==> config.mk <==
export PLATFORM = ihp-sg13g2
export DESIGN_NAME = fetch_unit
export DESIGN_NICKNAME = d
export VERILOG_FILES = /design/src/rtl/fetch_unit_pkg.sv /design/src/rtl/fetch_fifo.sv /design/src/rtl/fetch_unit.sv
export SDC_FILE = /design/constraint.sdc
export NUM_CORES = 1
export LEC_CHECK = 0
export BUFFER_PORTS_ARGS = -buffer_cell sg13g2_buf_2
export CORE_ASPECT_RATIO = 1.1
export CORE_MARGIN = 20
export CORE_UTILIZATION = 30
export CTS_CLUSTER_DIAMETER = 80
export CTS_CLUSTER_SIZE = 7
export DETAILED_ROUTE_END_ITERATION = 7
export GPL_TIMING_DRIVEN = 0
export PLACE_DENSITY = 0.6
export SLEW_MARGIN = 20
export SYNTH_ARGS = -nofsm -noshare
export SYNTH_HDL_FRONTEND = slang
export SYNTH_HIERARCHICAL = 1
export SYNTH_SLANG_ARGS = --single-unit
==> constraint.sdc <==
create_clock -name clk_i -period 2.1 [get_ports clk_i]
set_input_delay 0.315 -clock clk_i [delete_from_list [all_inputs] [get_ports clk_i]]
set_output_delay 0.315 -clock clk_i [all_outputs]
set_load 0.03 [all_outputs]
==> src/rtl/fetch_unit_pkg.sv <==
// Shared types and defaults for the instruction fetch stage.
package fetch_unit_pkg;

  localparam int FETCH_ADR_WIDTH = 16;
  localparam int FETCH_DAT_WIDTH = 64;
  localparam int FETCH_DEPTH     = 2;
  localparam int INS_BYTES       = 8;

  typedef enum logic [1:0] {
    FETCH_IDLE  = 2'd0,
    FETCH_REQ   = 2'd1,
    FETCH_GAP   = 2'd2,
    FETCH_FAULT = 2'd3
  } fetch_state_e;

  function automatic int entry_width(input int dat_w, input int adr_w);
    return dat_w + adr_w + 1;
  endfunction

endpackage

==> src/rtl/fetch_fifo.sv <==
// Small instruction buffer: register storage, head read straight from the
// entry registers, synchronous flush that overrides push/pop.
module fetch_fifo
  import fetch_unit_pkg::*;
#(
  parameter int W     = entry_width(FETCH_DAT_WIDTH, FETCH_ADR_WIDTH),
  parameter int DEPTH = FETCH_DEPTH
) (
  input  logic                       clk_i,
  input  logic                       rst_n_i,
  input  logic                       flush,
  input  logic                       push,
  input  logic [W-1:0]               push_data,
  input  logic                       pop,
  output logic [W-1:0]               head,
  output logic [$clog2(DEPTH):0]     count
);

  localparam int PW = $clog2(DEPTH);
  localparam int CW = PW + 1;

  logic [DEPTH-1:0][W-1:0] mem;
  logic [PW-1:0]           rd_ptr;
  logic [PW-1:0]           wr_ptr;

  assign head = mem[rd_ptr];

  always_ff @(posedge clk_i or negedge rst_n_i) begin
    if (!rst_n_i) begin
      mem    <= '0;
      rd_ptr <= '0;
      wr_ptr <= '0;
      count  <= '0;
    end else if (flush) begin
      rd_ptr <= '0;
      wr_ptr <= '0;
      count  <= '0;
    end else begin
      // when full, a simultaneous push lands in the slot the pop is vacating
      if (push) begin
        mem[wr_ptr] <= push_data;
        wr_ptr      <= wr_ptr + PW'(1);
      end
      if (pop)
        rd_ptr <= rd_ptr + PW'(1);
      count <= count + CW'(push) - CW'(pop);
    end
  end

endmodule

==> src/rtl/fetch_unit.sv <==
// Instruction fetch stage: Wishbone read master feeding a small buffer that
// decode drains through a valid/ready handshake; handles redirect and bus faults.
module fetch_unit
  import fetch_unit_pkg::*;
#(
  parameter int          ADR_WIDTH = FETCH_ADR_WIDTH,
  parameter int          DAT_WIDTH = FETCH_DAT_WIDTH,
  parameter int unsigned RESET_PC  = 0,
  parameter int          DEPTH     = FETCH_DEPTH
) (
  input  logic                 clk_i,
  input  logic                 rst_n_i,
  output logic                 fetch_cyc_o,
  output logic                 fetch_stb_o,
  output logic                 fetch_we_o,
  output logic [ADR_WIDTH-1:0] fetch_adr_o,
  output logic [DAT_WIDTH-1:0] fetch_dat_o,
  input  logic [DAT_WIDTH-1:0] fetch_dat_i,
  input  logic                 fetch_ack_i,
  input  logic                 fetch_err_i,
  output logic                 ins_valid_o,
  output logic [DAT_WIDTH-1:0] ins_o,
  output logic [ADR_WIDTH-1:0] ins_pc_o,
  output logic                 ins_err_o,
  input  logic                 ins_ready_i,
  input  logic                 redir_i,
  input  logic [ADR_WIDTH-1:0] redir_pc_i
);

  localparam int EW = entry_width(DAT_WIDTH, ADR_WIDTH);
  localparam int CW = $clog2(DEPTH) + 1;
  localparam logic [ADR_WIDTH-1:0] PC_RST   = ADR_WIDTH'(RESET_PC);
  localparam logic [ADR_WIDTH-1:0] PC_STEP  = ADR_WIDTH'(INS_BYTES);
  localparam logic [ADR_WIDTH-1:0] PC_ALIGN = ~ADR_WIDTH'(INS_BYTES - 1);

  typedef struct packed {
    logic [DAT_WIDTH-1:0] ins;
    logic [ADR_WIDTH-1:0] pc;
    logic                 err;
  } fetch_entry_t;

  fetch_state_e         state;
  logic [ADR_WIDTH-1:0] pc;
  logic                 discard;

  logic [CW-1:0]        count;
  logic [CW:0]          reserve;
  logic                 launch_ok;
  logic                 bus_done;
  logic                 push;
  logic                 pop;
  logic [ADR_WIDTH-1:0] redir_pc_al;
  fetch_entry_t         push_entry;
  fetch_entry_t         head;

  assign fetch_stb_o = fetch_cyc_o;
  assign fetch_we_o  = 1'b0;
  assign fetch_dat_o = '0;

  assign redir_pc_al = redir_pc_i & PC_ALIGN;
  assign bus_done    = (state == FETCH_REQ) && (fetch_ack_i || fetch_err_i);

  // occupancy plus the one fetch that may still be on the bus
  assign reserve   = {1'b0, count} + (CW+1)'((state == FETCH_REQ) && !discard);
  assign launch_ok = (reserve < (CW+1)'(DEPTH)) && !redir_i;

  assign push = bus_done && !discard && !redir_i;
  assign pop  = ins_valid_o && ins_ready_i && !redir_i;

  always_comb begin
    push_entry     = '0;
    push_entry.pc  = pc;
    if (fetch_err_i)
      push_entry.err = 1'b1;
    else
      push_entry.ins = fetch_dat_i;
  end

  fetch_fifo #(
    .W     (EW),
    .DEPTH (DEPTH)
  ) u_fifo (
    .clk_i     (clk_i),
    .rst_n_i   (rst_n_i),
    .flush     (redir_i),
    .push      (push),
    .push_data (push_entry),
    .pop       (pop),
    .head      (head),
    .count     (count)
  );

  assign ins_valid_o = (count != '0);
  assign ins_o       = head.ins;
  assign ins_pc_o    = head.pc;
  assign ins_err_o   = head.err;

  always_ff @(posedge clk_i or negedge rst_n_i) begin
    if (!rst_n_i) begin
      state       <= FETCH_IDLE;
      pc          <= PC_RST;
      discard     <= 1'b0;
      fetch_cyc_o <= 1'b0;
      fetch_adr_o <= '0;
    end else begin
      unique case (state)
        // the gap cycle makes the launch decision itself, so back-to-back
        // fetches run stb/ack/gap with no extra idle cycle
        FETCH_IDLE, FETCH_GAP: begin
          fetch_cyc_o <= 1'b0;
          state       <= FETCH_IDLE;
          if (redir_i) begin
            pc <= redir_pc_al;
          end else if (launch_ok) begin
            state       <= FETCH_REQ;
            fetch_cyc_o <= 1'b1;
            fetch_adr_o <= pc;
          end
        end
        FETCH_REQ: begin
          if (redir_i)
            pc <= redir_pc_al;
          if (bus_done) begin
            fetch_cyc_o <= 1'b0;
            discard     <= 1'b0;
            if (redir_i || discard) begin
              state <= FETCH_GAP;
            end else if (fetch_err_i) begin
              state <= FETCH_FAULT;
            end else begin
              pc    <= pc + PC_STEP;
              state <= FETCH_GAP;
            end
          end else if (redir_i) begin
            discard <= 1'b1;
          end
        end
        FETCH_FAULT: begin
          fetch_cyc_o <= 1'b0;
          if (redir_i) begin
            pc    <= redir_pc_al;
            state <= FETCH_IDLE;
          end
        end
        default: state <= FETCH_IDLE;
      endcase
    end
  end

endmodule

==> ihp-sg13g2_excerpts/config.mk <==
# Excerpt of ihp-sg13g2/config.mk
# The design's config.mk overrides what is set with ?=.
export DONT_USE_CELLS += \
sg13g2_lgcp_1 \
sg13g2_sighold \
sg13g2_slgcp_1 \
sg13g2_dfrbp_2
export MIN_ROUTING_LAYER    ?= Metal2
export MAX_ROUTING_LAYER    ?= Metal5
==> ihp-sg13g2_excerpts/tech.lef <==
# Excerpt of ihp-sg13g2/lef/sg13g2_tech.lef
LAYER Metal2
  TYPE ROUTING ;
  DIRECTION VERTICAL ;
  PITCH 0.48 ;
  WIDTH 0.20 ;
END Metal2
LAYER Metal3
  TYPE ROUTING ;
  DIRECTION HORIZONTAL ;
  PITCH 0.42 ;
  WIDTH 0.20 ;
END Metal3
LAYER Metal4
  TYPE ROUTING ;
  DIRECTION VERTICAL ;
  PITCH 0.48 ;
  WIDTH 0.20 ;
END Metal4
LAYER Metal5
  TYPE ROUTING ;
  DIRECTION HORIZONTAL ;
  PITCH 0.42 ;
  WIDTH 0.20 ;
END Metal5
# Excerpt of ihp-sg13g2/lef/sg13g2_stdcell.lef
SITE CoreSite
  CLASS CORE ;
  SIZE 0.48 BY 3.78 ;
END CoreSite
==> ihp-sg13g2_excerpts/setRC.tcl <==
# Excerpt of ihp-sg13g2/setRC.tcl
# Resistance in kohm and capacitance in pF, per um of wire. Final timing uses extracted values instead.
set_layer_rc -layer Metal2 -resistance 2.53519E-03 -capacitance 1.69121E-04
set_layer_rc -layer Metal3 -resistance 1.54329E-03 -capacitance 1.82832E-04
set_layer_rc -layer Metal4 -resistance 6.31424E-04 -capacitance 1.66454E-04
set_layer_rc -layer Metal5 -resistance 6.84051E-04 -capacitance 8.57431E-05
set_wire_rc -signal -resistance 2.07259E-03 -capacitance 1.73072E-04
set_wire_rc -clock -resistance 2.48603E-03 -capacitance 1.44812E-04
==> ihp-sg13g2_excerpts/cells.lib <==
/* Excerpt of the cell library that the flow read, with its values unchanged. Cells: for some kinds
   of gate, the type with the most instances after synthesis of run 1. Some cells of the worst setup
   path after layout of run 1 are included. Delay tables are given for some arcs of that path. Where
   several tables fit an arc's edges, the slowest sets its delay; tables that set no delay on this
   path are left out. Everything else is left out. */
/* ihp-sg13g2/lib/sg13g2_stdcell_typ_1p20V_25C.lib */
library (sg13g2_stdcell_typ_1p20V_25C) {
  delay_model : table_lookup;
  capacitive_load_unit (1,pf);
  leakage_power_unit : "1pW";
  time_unit : "1ns";
  voltage_unit : "1V";
  input_threshold_pct_fall : 50;
  input_threshold_pct_rise : 50;
  nom_temperature : 25;
  nom_voltage : 1.2;
  output_threshold_pct_fall : 50;
  output_threshold_pct_rise : 50;
  slew_lower_threshold_pct_fall : 20;
  slew_lower_threshold_pct_rise : 20;
  slew_upper_threshold_pct_fall : 80;
  slew_upper_threshold_pct_rise : 80;
  operating_conditions (sg13g2_stdcell_typ_1p20V_25C) {
    process : 1;
    temperature : 25;
    voltage : 1.2;
  }
  lu_table_template (TIMING_DELAY_7x7ds1) {
    variable_1 : input_net_transition;
    variable_2 : total_output_net_capacitance;
  }
  cell (sg13g2_buf_1) {
    area : 7.2576;
    cell_leakage_power : 110.317;
    pin (X) {
      direction : "output";
      function : "A";
      max_capacitance : 0.3;
    }
    pin (A) {
      direction : "input";
      capacitance : 0.00226339;
    }
  }
  cell (sg13g2_dfrbpq_1) {
    area : 48.9888;
    cell_leakage_power : 510.516;
    pin (Q) {
      direction : "output";
      function : "IQ";
      max_capacitance : 0.3;
    }
    pin (CLK) {
      direction : "input";
      capacitance : 0.00276968;
    }
    pin (D) {
      direction : "input";
      capacitance : 0.00141962;
    }
    pin (RESET_B) {
      direction : "input";
      capacitance : 0.00508666;
    }
    ff (IQ,IQN) {
      clear : "RESET_B'";
      clocked_on : "CLK";
      next_state : "D";
    }
  }
  cell (sg13g2_mux2_1) {
    area : 18.144;
    cell_leakage_power : 246.339;
    pin (X) {
      direction : "output";
      function : "(!S*A0)+(S*A1)";
      max_capacitance : 0.3;
    }
    pin (A0) {
      direction : "input";
      capacitance : 0.00278055;
    }
    pin (A1) {
      direction : "input";
      capacitance : 0.00288461;
    }
    pin (S) {
      direction : "input";
      capacitance : 0.00505031;
    }
  }
  cell (sg13g2_mux2_2) {
    area : 19.9584;
    pin (X) {
      direction : "output";
      function : "(!S*A0)+(S*A1)";
      max_capacitance : 0.6;
      timing () {
        related_pin : "S";
        timing_sense : positive_unate;
        timing_type : combinational;
        when : "(!A0 * A1)";
        cell_fall (TIMING_DELAY_7x7ds1) {
          index_1 ("0.0186, 0.0966, 0.174, 0.3294, 0.6408, 1.263, 2.5074");
          index_2 ("0.001, 0.0468, 0.078, 0.1296, 0.216, 0.36, 0.6");
          values ( \
            "0.129359, 0.208098, 0.245825, 0.305099, 0.401617, 0.561606, 0.827789", \
            "0.16078, 0.239513, 0.277549, 0.336717, 0.43339, 0.593449, 0.860206", \
            "0.184982, 0.264767, 0.302877, 0.362261, 0.45912, 0.619209, 0.885455", \
            "0.22366, 0.306787, 0.345415, 0.405203, 0.502309, 0.662273, 0.928614", \
            "0.281418, 0.371096, 0.410847, 0.471371, 0.568473, 0.729071, 0.995039", \
            "0.359791, 0.461775, 0.503719, 0.566228, 0.663517, 0.823924, 1.09", \
            "0.466823, 0.587272, 0.633691, 0.699675, 0.7999, 0.959665, 1.22613" \
          );
        }
      }
    }
    pin (A0) {
      direction : "input";
      capacitance : 0.00277208;
    }
    pin (A1) {
      direction : "input";
      capacitance : 0.00287527;
    }
    pin (S) {
      direction : "input";
      capacitance : 0.00504218;
    }
  }
  cell (sg13g2_nand3b_1) {
    area : 12.7008;
    pin (Y) {
      direction : "output";
      function : "!(!A_N*B*C)";
      max_capacitance : 0.3;
      timing () {
        related_pin : "B";
        timing_sense : negative_unate;
        timing_type : combinational;
        cell_fall (TIMING_DELAY_7x7ds1) {
          index_1 ("0.0186, 0.0966, 0.174, 0.3294, 0.6408, 1.263, 2.5074");
          index_2 ("0.001, 0.0234, 0.039, 0.0648, 0.108, 0.18, 0.3");
          values ( \
            "0.0562315, 0.19242, 0.285745, 0.439816, 0.697499, 1.12695, 1.84265", \
            "0.0810279, 0.225939, 0.319727, 0.47418, 0.73225, 1.16213, 1.87851", \
            "0.0980159, 0.25704, 0.352557, 0.507577, 0.765987, 1.19567, 1.91296", \
            "0.121287, 0.31072, 0.413477, 0.572987, 0.832639, 1.26295, 1.97972", \
            "0.153734, 0.397579, 0.516569, 0.692803, 0.964421, 1.39853, 2.11516", \
            "0.200712, 0.527741, 0.677613, 0.888549, 1.195, 1.65775, 2.38904", \
            "0.271947, 0.712413, 0.913553, 1.18291, 1.56147, 2.09513, 2.89043" \
          );
        }
      }
    }
    pin (A_N) {
      direction : "input";
      capacitance : 0.00222256;
    }
    pin (B) {
      direction : "input";
      capacitance : 0.00297309;
    }
    pin (C) {
      direction : "input";
      capacitance : 0.00298984;
    }
  }
  cell (sg13g2_nor2b_1) {
    area : 9.072;
    cell_leakage_power : 130.258;
    pin (Y) {
      direction : "output";
      function : "!(A+!B_N)";
      max_capacitance : 0.3;
    }
    pin (A) {
      direction : "input";
      capacitance : 0.00292348;
    }
    pin (B_N) {
      direction : "input";
      capacitance : 0.00226593;
    }
  }
  cell (sg13g2_nor3_1) {
    area : 9.072;
    pin (Y) {
      direction : "output";
      function : "!(A+B+C)";
      max_capacitance : 0.3;
      timing () {
        related_pin : "A";
        timing_sense : negative_unate;
        timing_type : combinational;
        cell_rise (TIMING_DELAY_7x7ds1) {
          index_1 ("0.0186, 0.0966, 0.174, 0.3294, 0.6408, 1.263, 2.5074");
          index_2 ("0.001, 0.0234, 0.039, 0.0648, 0.108, 0.18, 0.3");
          values ( \
            "0.0767666, 0.275602, 0.412142, 0.637529, 1.01487, 1.64369, 2.69153", \
            "0.10234, 0.302984, 0.439952, 0.666129, 1.04405, 1.67329, 2.72087", \
            "0.117871, 0.324683, 0.461865, 0.68812, 1.06613, 1.6956, 2.74491", \
            "0.138629, 0.36402, 0.503558, 0.730314, 1.10864, 1.73853, 2.78774", \
            "0.162883, 0.429912, 0.579687, 0.813857, 1.19485, 1.82446, 2.87327", \
            "0.189889, 0.530382, 0.701577, 0.958264, 1.3575, 1.99605, 3.04455", \
            "0.23146, 0.67351, 0.885641, 1.18532, 1.63072, 2.31122, 3.38852" \
          );
        }
      }
    }
    pin (A) {
      direction : "input";
      capacitance : 0.00301098;
    }
    pin (B) {
      direction : "input";
      capacitance : 0.00302226;
    }
    pin (C) {
      direction : "input";
      capacitance : 0.00289876;
    }
  }
}
======== Yosys cells after proc, flatten, opt, wreduce, memory -nomap -nowiden ========
Cells that the tools add are included.
storage, ports and cells
  register bits after elaboration ......... 202
cells by class
  $add $sub $neg .......................... 6
  $lt $le $gt $ge ......................... 4
  eq/ne operators ......................... 5
  multiplexer cells ....................... 30
  bitwise operators ....................... 1
  reduce and logical (&&, ||, !) cells .... 23
operators with widths
  cell                                                                   count
  81-bit two-way mux                                                     3
  162-bit bitwise mux                                                    1
  81-bit demux with 1-bit select                                         1
  16-bit two-way mux                                                     4
  64-bit two-way mux                                                     1
  16-bit one-hot mux with 2 select lines                                 1
  16-bit by 4-bit adder with 16-bit output (second input constant)       1
  1-bit two-way mux                                                      14
  1-bit logical AND                                                      8
  2-bit nonzero test                                                     4
  2-bit two-way mux                                                      3
  2-bit one-hot mux with 3 select lines                                  1
  2-bit AND reduction                                                    3
  2-bit == test (second input constant)                                  2
  1-bit by 2-bit < comparator with 1-bit output (second input constant)  2
  2-bit inequality test (second input constant)                          2
  2-bit by 1-bit adder with 3-bit output                                 1
  3-bit by 2-bit < comparator with 1-bit output (second input constant)  1
  1-bit one-hot mux with 3 select lines                                  1
  3-bit AND reduction                                                    1
  3-bit OR reduction                                                     1
  1-bit adder (second input constant)                                    2
  2-bit by 1-bit adder with 2-bit output                                 1
  2-bit by 1-bit == test with 1-bit output (second input constant)       1
  7 further kinds                                                        9

======== Logic depth before layout (Yosys ltp) ========
Gate-level depths: netlist of run 1.
  depth in word-level cells ............... 8
  gate-level depth with buffers ........... 9
  gate-level depth less buffers ........... 6

======== By module ========
The synthesis of run 1 kept the hierarchy.
modules (own cells, without submodules)
  module      times used  cells an instance  area an instance (sq um)  seq. area each (sq um)
  fetch_fifo  1           454                13531.8                   8132.1
  fetch_unit  1           299                4307.2                    1763.6

======== Worst setup path after synthesis of run 1 ========
OpenSTA, ideal clock, no wires.
  path kind ............................... input-to-reg
  start point ............................. in redir_i
  end point ............................... reg u_fifo/mem[4] (netlist bit)
  setup time .............................. 0.122 ns
  data arrival time ....................... 1.346 ns
  required time ........................... 1.978 ns
  path slack .............................. 0.632 ns
  stages on the path ...................... 9
  path buffers ............................ 5
  cell sequence ........................... buf_2 buf_1 nor3_1 buf_8 inv_1 nor3_2 buf_8 buf_16 mux2_1
on the way
  cells in the longest elaborated chain, start to end .. 3
ends and longest elaborated chain
  what                             line              text
  from (decl)                      fetch_unit.sv:26  input logic redir_i,
  1-bit zero test                  fetch_unit.sv:67  assign push = bus_done && !discard && !redir_i;
  1-bit logical AND                fetch_unit.sv:67
  via push                         fetch_unit.sv:50  logic push;
  2-bit AND reduction (no line)    n/a
  to (signal, indexed assignment)  fetch_fifo.sv:41  mem[wr_ptr] <= push_data;
  to (decl)                        fetch_fifo.sv:22  logic [DEPTH-1:0][W-1:0] mem;
The timed path passes the listed nets, and every way through them passes these cells.
A chain may end at the register's enable or synchronous reset.

======== Final worst setup path of run 1 ========
  start point ............................. in redir_i
  end point ............................... reg u_fifo/mem[128] (netlist bit)
Same word-level chain as after synthesis.

======== Use of the excerpt's cells after synthesis of run 1 ========
instances and area
  cell type                      count  total area (sq um)
  mux2_1                         218    3955.4
  dfrbpq_1                       202    9895.7
  buf_1                          75     544.3
  nor2b_1                        73     662.3
  mux2_2                         49     978.0
  nor3_1                         4      36.3
  nand3b_1                       2      25.4
  types not in the excerpt (27)  130    1741.6
  total                          753    17838.9

======== Worst setup path after layout of run 1, arc by arc ========
With extracted wires. A load is pins plus wire; the timer also models wire resistance, so a delay can differ from the table's value at that load.
launch
  path kind ............................... input-to-reg
  input arrival ........................... 0.3150 ns
arc by arc
  cell type  arc     edges         wire delay to the input (ns)  input transition (ns)  fanout  output load (pF)  cell delay (ns)
  buf_2      A -> X  fall -> fall  0.0003                        0.0006                 4       0.0302            0.0913
  buf_2      A -> X  fall -> fall  0.0006                        0.0576                 3       0.0217            0.1071
  buf_1      A -> X  fall -> fall  0.0001                        0.0458                 8       0.0384            0.1530
  buf_1      A -> X  fall -> fall  0.0004                        0.1238                 3       0.0138            0.1250
  buf_2      A -> X  fall -> fall  0.0001                        0.0531                 8       0.0570            0.1502
  nor3_1     A -> Y  fall -> rise  0.0005                        0.0961                 1       0.0098            0.1813
  buf_8      A -> X  rise -> rise  0.0001                        0.1605                 6       0.0268            0.1244
  nand3b_1   B -> Y  rise -> fall  0.0002                        0.0328                 1       0.0093            0.1119
  buf_8      A -> X  fall -> fall  0.0001                        0.1018                 2       0.0343            0.1136
  buf_2      A -> X  fall -> fall  0.0002                        0.0302                 8       0.1184            0.2060
  buf_8      A -> X  fall -> fall  0.0049                        0.1886                 3       0.0205            0.1355
  buf_2      A -> X  fall -> fall  0.0001                        0.0300                 8       0.0717            0.1550
  mux2_2     S -> X  fall -> fall  0.0015                        0.1181                 1       0.0037            0.1722
at the end point
  data arrival time ....................... 2.1504 ns
  required time ........................... 2.2698 ns
  path slack .............................. 0.1195 ns

==> results by group, run 1 <==
Status
  • Status: complete, no violations

Cells and area
  • Area growth from synthesis to layout: 25.31%
  • Final core utilization: 0.3857
  • Share of final-layout standard cells stronger than drive strength 1: 0.3016
  • NumNets Final: 1205
  • Number of antenna cells inserted: 0

STA
  • Final-report hold violation count: 0
  • Total negative slack: 0 ps
  • Tightest hold margin: 206.5 ps
  • Number of failing setup endpoints in the final timing report: 0
  • Final slew viol count: 0
  • Clock period minus worst slack: 1981 ps
  • Setup repair after global routing missed its margin: false
  • Transition time of the tightest slew-check pin: 524.9 ps
  • Number of max-fanout violations in the final report: 0
  • Layout Skew: 4.617 ps
  • Worst slew margin: 0.7907
  • Part of the cycle the worst path needs: 0.9431
  • Top achievable clock speed: 504.9 MHz

Detailed routing
  • First DRT Iteration DRCs: between 200 and 250
  • Remaining number of nets flagged by the antenna check after routing: 0
  • Drt via density: 5.825
  • Number of vias after detailed routing: 6547
  • Number of DRC violations after detailed routing: 0
  • Routed length per instance: 38.32 µm
  • Total wire length after detailed routing: about 43000 µm
  • First-pass iteration count of the detailed router: 4

Power and ir drop
  • Ratio of total power to cell area: just over 600 nW/µm²
  • Max VDD drop: 4606 µV
  • Final total power: 13.76 mW
  • Leakage power of the design: roughly 2400 nW

Die
  • Core area: slightly below 60000 µm²
  • Num ports: ~250
  • Die Outline Area: 80590 µm²
  • Height of the die: 295.8 µm
  • Number of placement rows: 66
  • Die X: 272.5 µm
  • Number of tap instances: 0
  • Initial core utilization: 0.3078

Clocking
  • Htree depth: 3
  • Root buf cell: sg13g2_buf_8
  • Number of buffers added for setup after CTS: 0
  • Clock transition at path regs: 30 ps
  • Clock tree sinks: 202
  • CTS buffer count: 40
  • Later-pin clock latency in the skew report: 290 ps
  • TritonCTS clock tree: built
  • Buffer depth of the longest clock path: 3

Logic synthesis
  • Main combinational cell family by area after synthesis: multiplexers
  • Top area cells in the synthesized netlist: sg13g2_dfrbpq_1 (55%), sg13g2_mux2_1 (22%), sg13g2_mux2_2 (5.5%), sg13g2_nor2b_1 (3.7%), sg13g2_buf_1 (3.1%)
  • Avg Cell Area, Syn: 23.69 µm²
  • Simple-gate portion of the synthesized area: 0.07343
  • Compound-gate portion of the synthesized area: 0.01392
  • Post-synth top cells: sg13g2_mux2_1 (218), sg13g2_dfrbpq_1 (202), sg13g2_buf_1 (75)
  • Most used standard cell by instance count after synthesis: sg13g2_mux2_1
  • Largest area contributor in the synthesized netlist: sg13g2_dfrbpq_1
  • Synth Flop Type: sg13g2_dfrbpq_1
  • Cell area after synthesis: about 18000 µm²
  • Top-area cell type share of the netlist area: 0.5547
  • Post-synthesis register bit count: 202
  • Fraction of the yosys area taken by sequential cells: 0.5547
  • Syn Inst Count: 753
  • XOR/XNOR Fraction of Synth Area: 0.004068
  • Synth warnings: 4
  • Share of cell area taken by muxes after synthesis: 0.2766
  • Number of different library cells in the post-synthesis netlist: 34

Setup path
  • Critical path required time: 2270 ps
  • Endpoint class of the critical path: flop
  • Worst reg2reg startpoint: state[0]
  • Data arrival, critical path: 2150 ps
  • R2r worst-path depth: 10
  • Setup crit start: redir_i
  • Worst Setup Path Type: in -> reg
  • CP max FO: 8
  • Startpoint types: input pin
  • Worst reg-to-reg setup slack: 320 ps

Hold path
  • Hold_sp: redir_pc_i[4]
  • Path class of the lowest-slack min-delay path: in -> reg
  • Instance count along the most critical hold path: 3

GRT
  • Global-route wire length before repair: slightly above 60000 µm
  • Leftover overflow at the end of global routing: 0
  • Vias in the first global route: 7501
  • Initial antenna violation count: 0
  • Total GRT Usage: 0.06946
  • Pin count of the biggest net entering global routing: 9

Placement
  • DP HPWL: 34230 µm
  • Number of buffers added on ports: 182
  • Final RePlAce weighted congestion: 0.5548

Job
  • Max Cap Violations: 0
[repair_timing]
| action | CTS | global route |
|---|---|---|
| gates resized for setup | 16 | 10 |
| gates cloned | 0 | 0 |
| endpoints found under the setup margin | 171 | 123 |
| endpoints found under the hold margin | 0 | 0 |
| hold buffers | 0 | 0 |
[power breakdown]
group          switching [mW]  internal [mW]
Sequential              0.326           6.52
Combinational            1.57           1.41
Clock                    1.26           2.66
Total                    3.16           10.6
[per-stage QoR]
| step | std cells | cell area, µm² | setup WS (ps) |
|---|---|---|---|
| final | 1124 | 22350 | 119.5 |
| after floorplan | 817 | 18300 | 631.6 |
| after global placement | 999 | 19950 | -1060 |
| after global routing | 1124 | 22350 | 2.413 |
| after CTS | 1124 | 22330 | 2.667 |
| after detailed placement | 1077 | 20520 | -975.9 |
[final timing paths]
kind / endpoint
setup / recovery: u_fifo/mem[128]
hold / removal: pc[4]
setup reg to reg: u_fifo/mem[128]
hold reg to reg: pc[2]
max in group asynchronous: u_fifo/mem[56]
min in group asynchronous: u_fifo/wr_ptr
[registers in the layout, indices dropped and copies added (netlist names), 2 cells and up]
signal and cells:
fetch_adr_o 16, state 2, u_fifo/count 2, u_fifo/mem 162, pc 16
[cell type report]
cell class,instances,area (µm²)
clock buffers,44,1756
repair buffers,260,2275
multi-input cells,432,6564
clock inverters,3,18.14
fillers,3459,35610
plain buffers,109,1323
inverters,9,48.99
tie cells,65,471.7
flip-flops and latches,202,9896
[cell families (layout without fill, tap and decap cells)]
family | Yosys count | count (layout)
compound gates | 23 | 23
xor+xnor | 5 | 5
buf+inv | 118 | 425
flops | 202 | 202
mux | 267 | 267
other cells | 1 | 65
simple gates | 137 | 137
[worst max-delay path, cell delays in order]
cell and delay [ps]:
sg13g2_buf_2 90, sg13g2_buf_2 110, sg13g2_buf_1 150, sg13g2_buf_1 120, sg13g2_buf_2 150, sg13g2_nor3_1 180
sg13g2_buf_8 120, sg13g2_nand3b_1 110, sg13g2_buf_8 110, sg13g2_buf_2 210, sg13g2_buf_8 140, sg13g2_buf_2 160
sg13g2_mux2_2 170
[cells in the final DEF, fill, tap and decap left out, drive strengths merged, types with 4 or more instances in the layout]
master	n
nor3	6
nand2	10
dfrbpq	202
and2	6
nand4	6
o21ai	9
nor2	6
inv	12
a22oi	7
and3	5
tielo	65
xnor2	4
mux2	267
nor2b	75
buf	413
nand3	9
[metal layers]
layer   track usage  wire length [µm]
Metal2       0.1572             21630
Metal3       0.1231             21000
Metal4            0               445
Metal5            0                 0
Note: power is estimated with default switching activity, not from simulation.
==> run 2: changes to the inputs <==
--- a/config.mk
+++ b/config.mk
@@ -7,9 +7,8 @@
 export LEC_CHECK = 0
 export BUFFER_PORTS_ARGS = -buffer_cell sg13g2_buf_2
 export CORE_ASPECT_RATIO = 1.1
-export CORE_MARGIN = 20
 export CORE_UTILIZATION = 30
-export CTS_CLUSTER_DIAMETER = 80
+export CTS_CLUSTER_DIAMETER = 30
 export CTS_CLUSTER_SIZE = 7
 export DETAILED_ROUTE_END_ITERATION = 7
 export GPL_TIMING_DRIVEN = 0
==> results by group, run 2 (synthesized netlist as in run 1, its figures left out) <==
Setup path
  • Critical path, cell by cell: buf_2, buf_2, buf_1, buf_1, buf_2, nor3_1, buf_8, inv_1, nor3_2, buf_8, buf_4, buf_16, buf_2, mux2_1
  • Worst reg-to-reg setup slack: about 280 ps
  • Most used cell along the critical path: sg13g2_buf_2
  • Slowest stage cell, crit path: sg13g2_buf_4
  • Data arrival, critical path: between 2000 and 2500 ps
  • Critical path required time: about 2400 ps
  • Worst Setup Path Type: in -> reg
  • Startpoint types: input pin
  • Highest cell delay on the worst timing path: 220 ps
  • Endpoint class of the critical path: flop
  • CP max FO: 8

Clocking
  • Later-pin clock latency in the skew report: approximately 390 ps
  • Clock transition at path regs: about 20 ps
  • Htree depth: 4
  • TritonCTS clock tree: built
  • CTS buffer count: a little under 80
  • Number of buffers added for setup after CTS: 0
  • Clock tree sinks: a little over 200
  • Root buf cell: sg13g2_buf_8
  • Buffer depth of the longest clock path: 3

Job
  • Max Cap Violations: 0

Detailed routing
  • Drt via density: approximately 5.6
  • Number of DRC violations after detailed routing: 0
  • Total length of routed Metal4 wires: 251 µm
  • Sum of routed wire segments on Metal2: 21390 µm
  • First-pass iteration count of the detailed router: 4
  • Total wire length after detailed routing: around 42000 µm
  • Remaining number of nets flagged by the antenna check after routing: 0
  • Metal3 Routed Length: about 20000 µm
  • Number of vias after detailed routing: 6650
  • Routed length per instance: roughly 35 µm
  • First DRT Iteration DRCs: 240

STA
  • Clock period minus worst slack: 1969 ps
  • Transition time of the tightest slew-check pin: about 540 ps
  • Part of the cycle the worst path needs: 0.9375
  • Top achievable clock speed: 507.9 MHz
  • Number of max-fanout violations in the final report: 1
  • Layout Skew: 9.896 ps
  • Final slew viol count: 0
  • Worst slew margin: 0.7849
  • Final-report hold violation count: 0
  • Total negative slack: 0 ps
  • Tightest hold margin: about 110 ps
  • Number of failing setup endpoints in the final timing report: 0
  • Setup repair after global routing missed its margin: false

Cells and area
  • Non-filler instance count after layout: roughly 1200
  • Largest register FFs: approximately 160
  • Final Instance Area: approximately 25000 µm²
  • Biggest regs: u_fifo/mem x162, fetch_adr_o x16, pc x16
  • NumNets Final: approximately 1200
  • Share of final-layout standard cells stronger than drive strength 1: 0.3272
  • Most frequent cells in the layout: sg13g2_mux2_1 (218), sg13g2_buf_2 (212), sg13g2_dfrbpq_1 (202)
  • Register name with the most flops: u_fifo/mem
  • Number of antenna cells inserted: 0
  • Commonest non-fill, non-tap cell in the layout: sg13g2_mux2_1
  • Area growth from synthesis to layout: 37.58%

Power and ir drop
  • Max VDD drop: 6568 µV
  • Portion of total power attributed to combinational logic: 0.169
  • Switching portion of total power: 0.2168
  • Net Switching: 3.807 mW
  • Portion of total power attributed to the clock network: 0.441
  • Leakage power of the design: 2369 nW
  • Internal power: 13.75 mW
  • Reg power frac: 0.391
  • Ratio of total power to cell area: 715.3 nW/µm²

Die
  • Core area: 58720 µm²
  • Initial core utilization: 0.3038
  • Number of tap instances: 0
  • Die X: 267.5 µm
  • Num ports: 251
  • Die Outline Area: 77780 µm²
  • Height of the die: roughly 290 µm
  • Number of placement rows: 67

Placement
  • Cell Area, Placed: 20510 µm²
  • Number of buffers added on ports: 182
  • Placed cells: between 1000 and 1500
  • Final RePlAce weighted congestion: between 0.5 and 0.6
  • DP HPWL: roughly 33000 µm

Hold path
  • Path class of the lowest-slack min-delay path: in -> reg

GRT
  • Total GRT Usage: 0.07183
  • Global-route wire length before repair: 62000 µm
  • Leftover overflow at the end of global routing: 0
  • Pin count of the biggest net entering global routing: 17
  • Initial antenna violation count: 0
  • Vias in the first global route: 7724

Status
  • Failing checks: max-fanout violations
  • Status: finished with violations
==> run 2: critical path: cells and delay by family <==
family | cells | cell delay [ps]
simple gates | 2 | 270
buf+inv | 11 | 1450
mux | 1 | 200
==> run 2: layout make-up <==
cell class / count / area, µm²
fillers: 3407 / 34170
flip-flops and latches: 202 / 9896
multi-input cells: 432 / 6564
clock buffers: 87 / 3794
repair buffers: 259 / 2255
plain buffers: 109 / 1323
tie cells: 65 / 471.7
clock inverters: 29 / 190.5
inverters: 9 / 48.99
==> run 2: final timing paths <==
path / from / end / depth (start not counted)
max: redir_i / u_fifo/mem[23] / 14
min reg2reg: pc[2] / pc[2] / 1
max in group asynchronous: rst_n_i / pc[0] / 6
min in group asynchronous: rst_n_i / u_fifo/mem[99] / 3
min: redir_pc_i[4] / pc[4] / 3
max reg2reg: state[0] / u_fifo/mem[23] / 11
==> run 2: stage by stage <==
step / power, mW / setup WS [ps] / utilization
6_report: 17.56 / 131.2 / 0.4180
5_1_grt: 18.13 / 12.83 / 0.4180
4_1_cts: 17.67 / 4.199 / 0.4179
3_5_place_dp: 9.895 / -982.7 / 0.3494
3_3_place_gp: 9.840 / -1005 / 0.3399
2_1_floorplan: 8.791 / 631.6 / -
==> run 2: power by group through the flow <==
stage / registers [mW] / logic (mW) / clock network (mW)
finish: 6.86 / 2.96 / 7.74
global route: 6.94 / 3.20 / 8.00
CTS: 6.86 / 3.02 / 7.79
detailed placement: 6.88 / 3.01 / 0
global placement: 6.91 / 2.93 / 0
floorplan: 6.88 / 1.92 / 0
==> run 2: per-layer routing <==
metal	share of wire	up-vias	global-route usage
Metal1	-	3511	-
Metal2	0.51	3108	0.1659
Metal3	0.49	31	0.1251
Metal4	0.0059	0	0
Metal5	0	-	0
==> run 2: what timing repair did <==
action / CTS / global route
hold buffers: 0 / 0
setup endpoints to repair: 189 / 41
resized for setup: 17 / 4
==> run 3: changes to the inputs <==
--- a/config.mk
+++ b/config.mk
@@ -13,6 +13,7 @@
 export DETAILED_ROUTE_END_ITERATION = 7
 export GPL_TIMING_DRIVEN = 0
 export PLACE_DENSITY = 0.6
+export RECOVER_POWER = 25
 export SLEW_MARGIN = 20
 export SYNTH_ARGS = -nofsm -noshare
 export SYNTH_HDL_FRONTEND = slang
==> results by group, run 3 (synthesized netlist as in run 1, its figures left out) <==
Detailed routing
  • Number of vias after detailed routing: 6659
  • First-pass iteration count of the detailed router: 4
  • Total wire length after detailed routing: between 40000 and 50000 µm
  • First DRT Iteration DRCs: 234
  • Routed length per instance: 35.42 µm
  • Number of DRC violations after detailed routing: 0
  • Remaining number of nets flagged by the antenna check after routing: 0
  • Drt via density: roughly 5.6

Clocking
  • Later-pin clock latency in the skew report: ~390 ps
  • CTS buffer count: just under 80
  • Root buf cell: sg13g2_buf_8
  • Htree depth: 4
  • Buffer depth of the longest clock path: 3
  • TritonCTS clock tree: built
  • Clock tree sinks: 202
  • Clock transition at path regs: approximately 20 ps

Placement
  • Final RePlAce weighted congestion: 0.5513
  • Placed cells: 1076
  • DP HPWL: 32580 µm
  • Number of buffers added on ports: 182
  • Cell Area, Placed: 20510 µm²

Cells and area
  • Area growth from synthesis to layout: 37.40%
  • Fill cell total of the finished layout: 3419
  • Final Instance Area: 24510 µm²
  • Combined flip-flop and latch cell area: 9896 µm²
  • NumNets Final: 1241
  • Non-filler instance count after layout: 1192
  • Commonest non-fill, non-tap cell in the layout: sg13g2_mux2_1
  • Biggest regs: u_fifo/mem x162, fetch_adr_o x16, pc x16
  • Largest register FFs: 162
  • Area occupied by multi-input gates: 6564 µm²
  • Most frequent cells in the layout: sg13g2_mux2_1 (218), sg13g2_dfrbpq_1 (202), sg13g2_buf_2 (194)
  • Register name with the most flops: u_fifo/mem
  • Share of final-layout standard cells stronger than drive strength 1: 0.3121
  • Number of antenna cells inserted: 0

STA
  • Number of failing setup endpoints in the final timing report: 0
  • Number of max-fanout violations in the final report: 1
  • Total negative slack: 0 ps
  • Setup repair after global routing missed its margin: false
  • Final-report hold violation count: 0
  • Transition time of the tightest slew-check pin: 549.4 ps
  • Layout Skew: 9.940 ps
  • Clock period minus worst slack: 1983 ps
  • Part of the cycle the worst path needs: 0.9444
  • Final slew viol count: 0
  • Top achievable clock speed: approximately 500 MHz
  • Worst slew margin: 0.7809

Setup path
  • Worst reg2reg startpoint: state[0]
  • Data arrival, critical path: 2250 ps
  • CP max FO: 8
  • Critical path required time: between 2000 and 2500 ps
  • Worst Setup Path Type: in -> reg
  • Startpoint types: input pin
  • Endpoint class of the critical path: flop
  • Setup crit start: redir_i

GRT
  • Global-route wire length before repair: 62000 µm
  • Total GRT Usage: 0.07183
  • Global-route track usage on Metal3: 0.1251
  • Initial antenna violation count: 0
  • Vias in the first global route: 7724
  • Leftover overflow at the end of global routing: 0
  • Pin count of the biggest net entering global routing: 17
  • Most utilized layer in the global route result: Metal2
  • Metal2 Use GR: 0.1659
  • Metal4 Use GR: 0

Die
  • Core area: 58720 µm²
  • Number of tap instances: 0
  • Number of placement rows: 67
  • Num ports: 251
  • Initial core utilization: 0.3038
  • Die X: ~270 µm
  • Height of the die: 290.8 µm
  • Die Outline Area: 77780 µm²

Job
  • Max Cap Violations: 0

Power and ir drop
  • Ratio of total power to cell area: 715.5 nW/µm²
  • Max VDD drop: 6619 µV
  • Leakage power of the design: 2368 nW

Status
  • Status: finished with violations
  • Failing checks: max-fanout violations

Hold path
  • Hold_sp: redir_pc_i[4]
  • Path class of the lowest-slack min-delay path: in -> reg
run 3: cell count changes in the layout (fill, tap and decap cells not counted):
cell,previous run,this run
sg13g2_buf_1,133,151
sg13g2_buf_2,212,194
run 3: worst max-delay path: stages:
cell and delay (ps):
sg13g2_buf_2 80, sg13g2_buf_2 110, sg13g2_buf_1 160, sg13g2_buf_1 140
sg13g2_buf_2 170, sg13g2_nor3_1 180, sg13g2_buf_8 120, sg13g2_inv_1 40
sg13g2_nor3_2 90, sg13g2_buf_8 100, sg13g2_buf_4 220, sg13g2_buf_16 130
sg13g2_buf_2 190, sg13g2_mux2_1 200
run 3: repair_timing:
item,CTS,global route
endpoints found under the setup margin,189,41
gates resized for setup,17,4
pin swaps,0,0
hold buffers,0,0
setup buffers,0,0
run 3: layout make-up:
| cell class | count | share of cell area |
|---|---|---|
| Inverter | 9 | 0.001999 |
| Multi-Input combinational cell | 432 | 0.2678 |
| Timing Repair Buffer | 259 | 0.09075 |
| Sequential cell | 202 | 0.4037 |
| Clock buffer | 87 | 0.1548 |
| Clock inverter | 29 | 0.007773 |
| Buffer | 109 | 0.05389 |
| Tie cell | 65 | 0.01925 |
run 3: path summary, 6_finish.rpt:
path                       cells past startpoint        endpoint  slack (ps)
max reg2reg                                   11  u_fifo/mem[23]         270
max                                           14  u_fifo/mem[23]         120
min                                            3           pc[4]         110
min in group asynchronous                      3  u_fifo/mem[99]         500
max in group asynchronous                      6   u_fifo/mem[7]         690
min reg2reg                                    1           pc[2]         300
run 3: per-stage QoR:
step | utilization | worst slack (ps) | total power, mW | hold WS [ps]
final | 0.4174 | 116.7 | 17.54 | 113.1
after floorplan | - | 631.6 | 8.791 | 277.5
after global placement | 0.3399 | -1005 | 9.840 | 291.4
after detailed placement | 0.3494 | -982.7 | 9.895 | 296.7
after global routing | 0.4174 | 12.49 | 18.11 | 89.13
after CTS | 0.4179 | 4.199 | 17.67 | 89.80
run 3: routing by layer:
metal / vias up / wire length (µm) / part of all wire
Metal3: 26 / 20570 / 0.49
Metal1: 3511 / - / -
Metal5: - / 0 / 0
Metal2: 3122 / 21490 / 0.51
Metal4: 0 / 157 / 0.0037
run 3: where the power goes:
part           switching, mW  internal (mW)
registers              0.328           6.53
logic                   1.55           1.39
clock network           1.93           5.81
total                   3.81           13.7
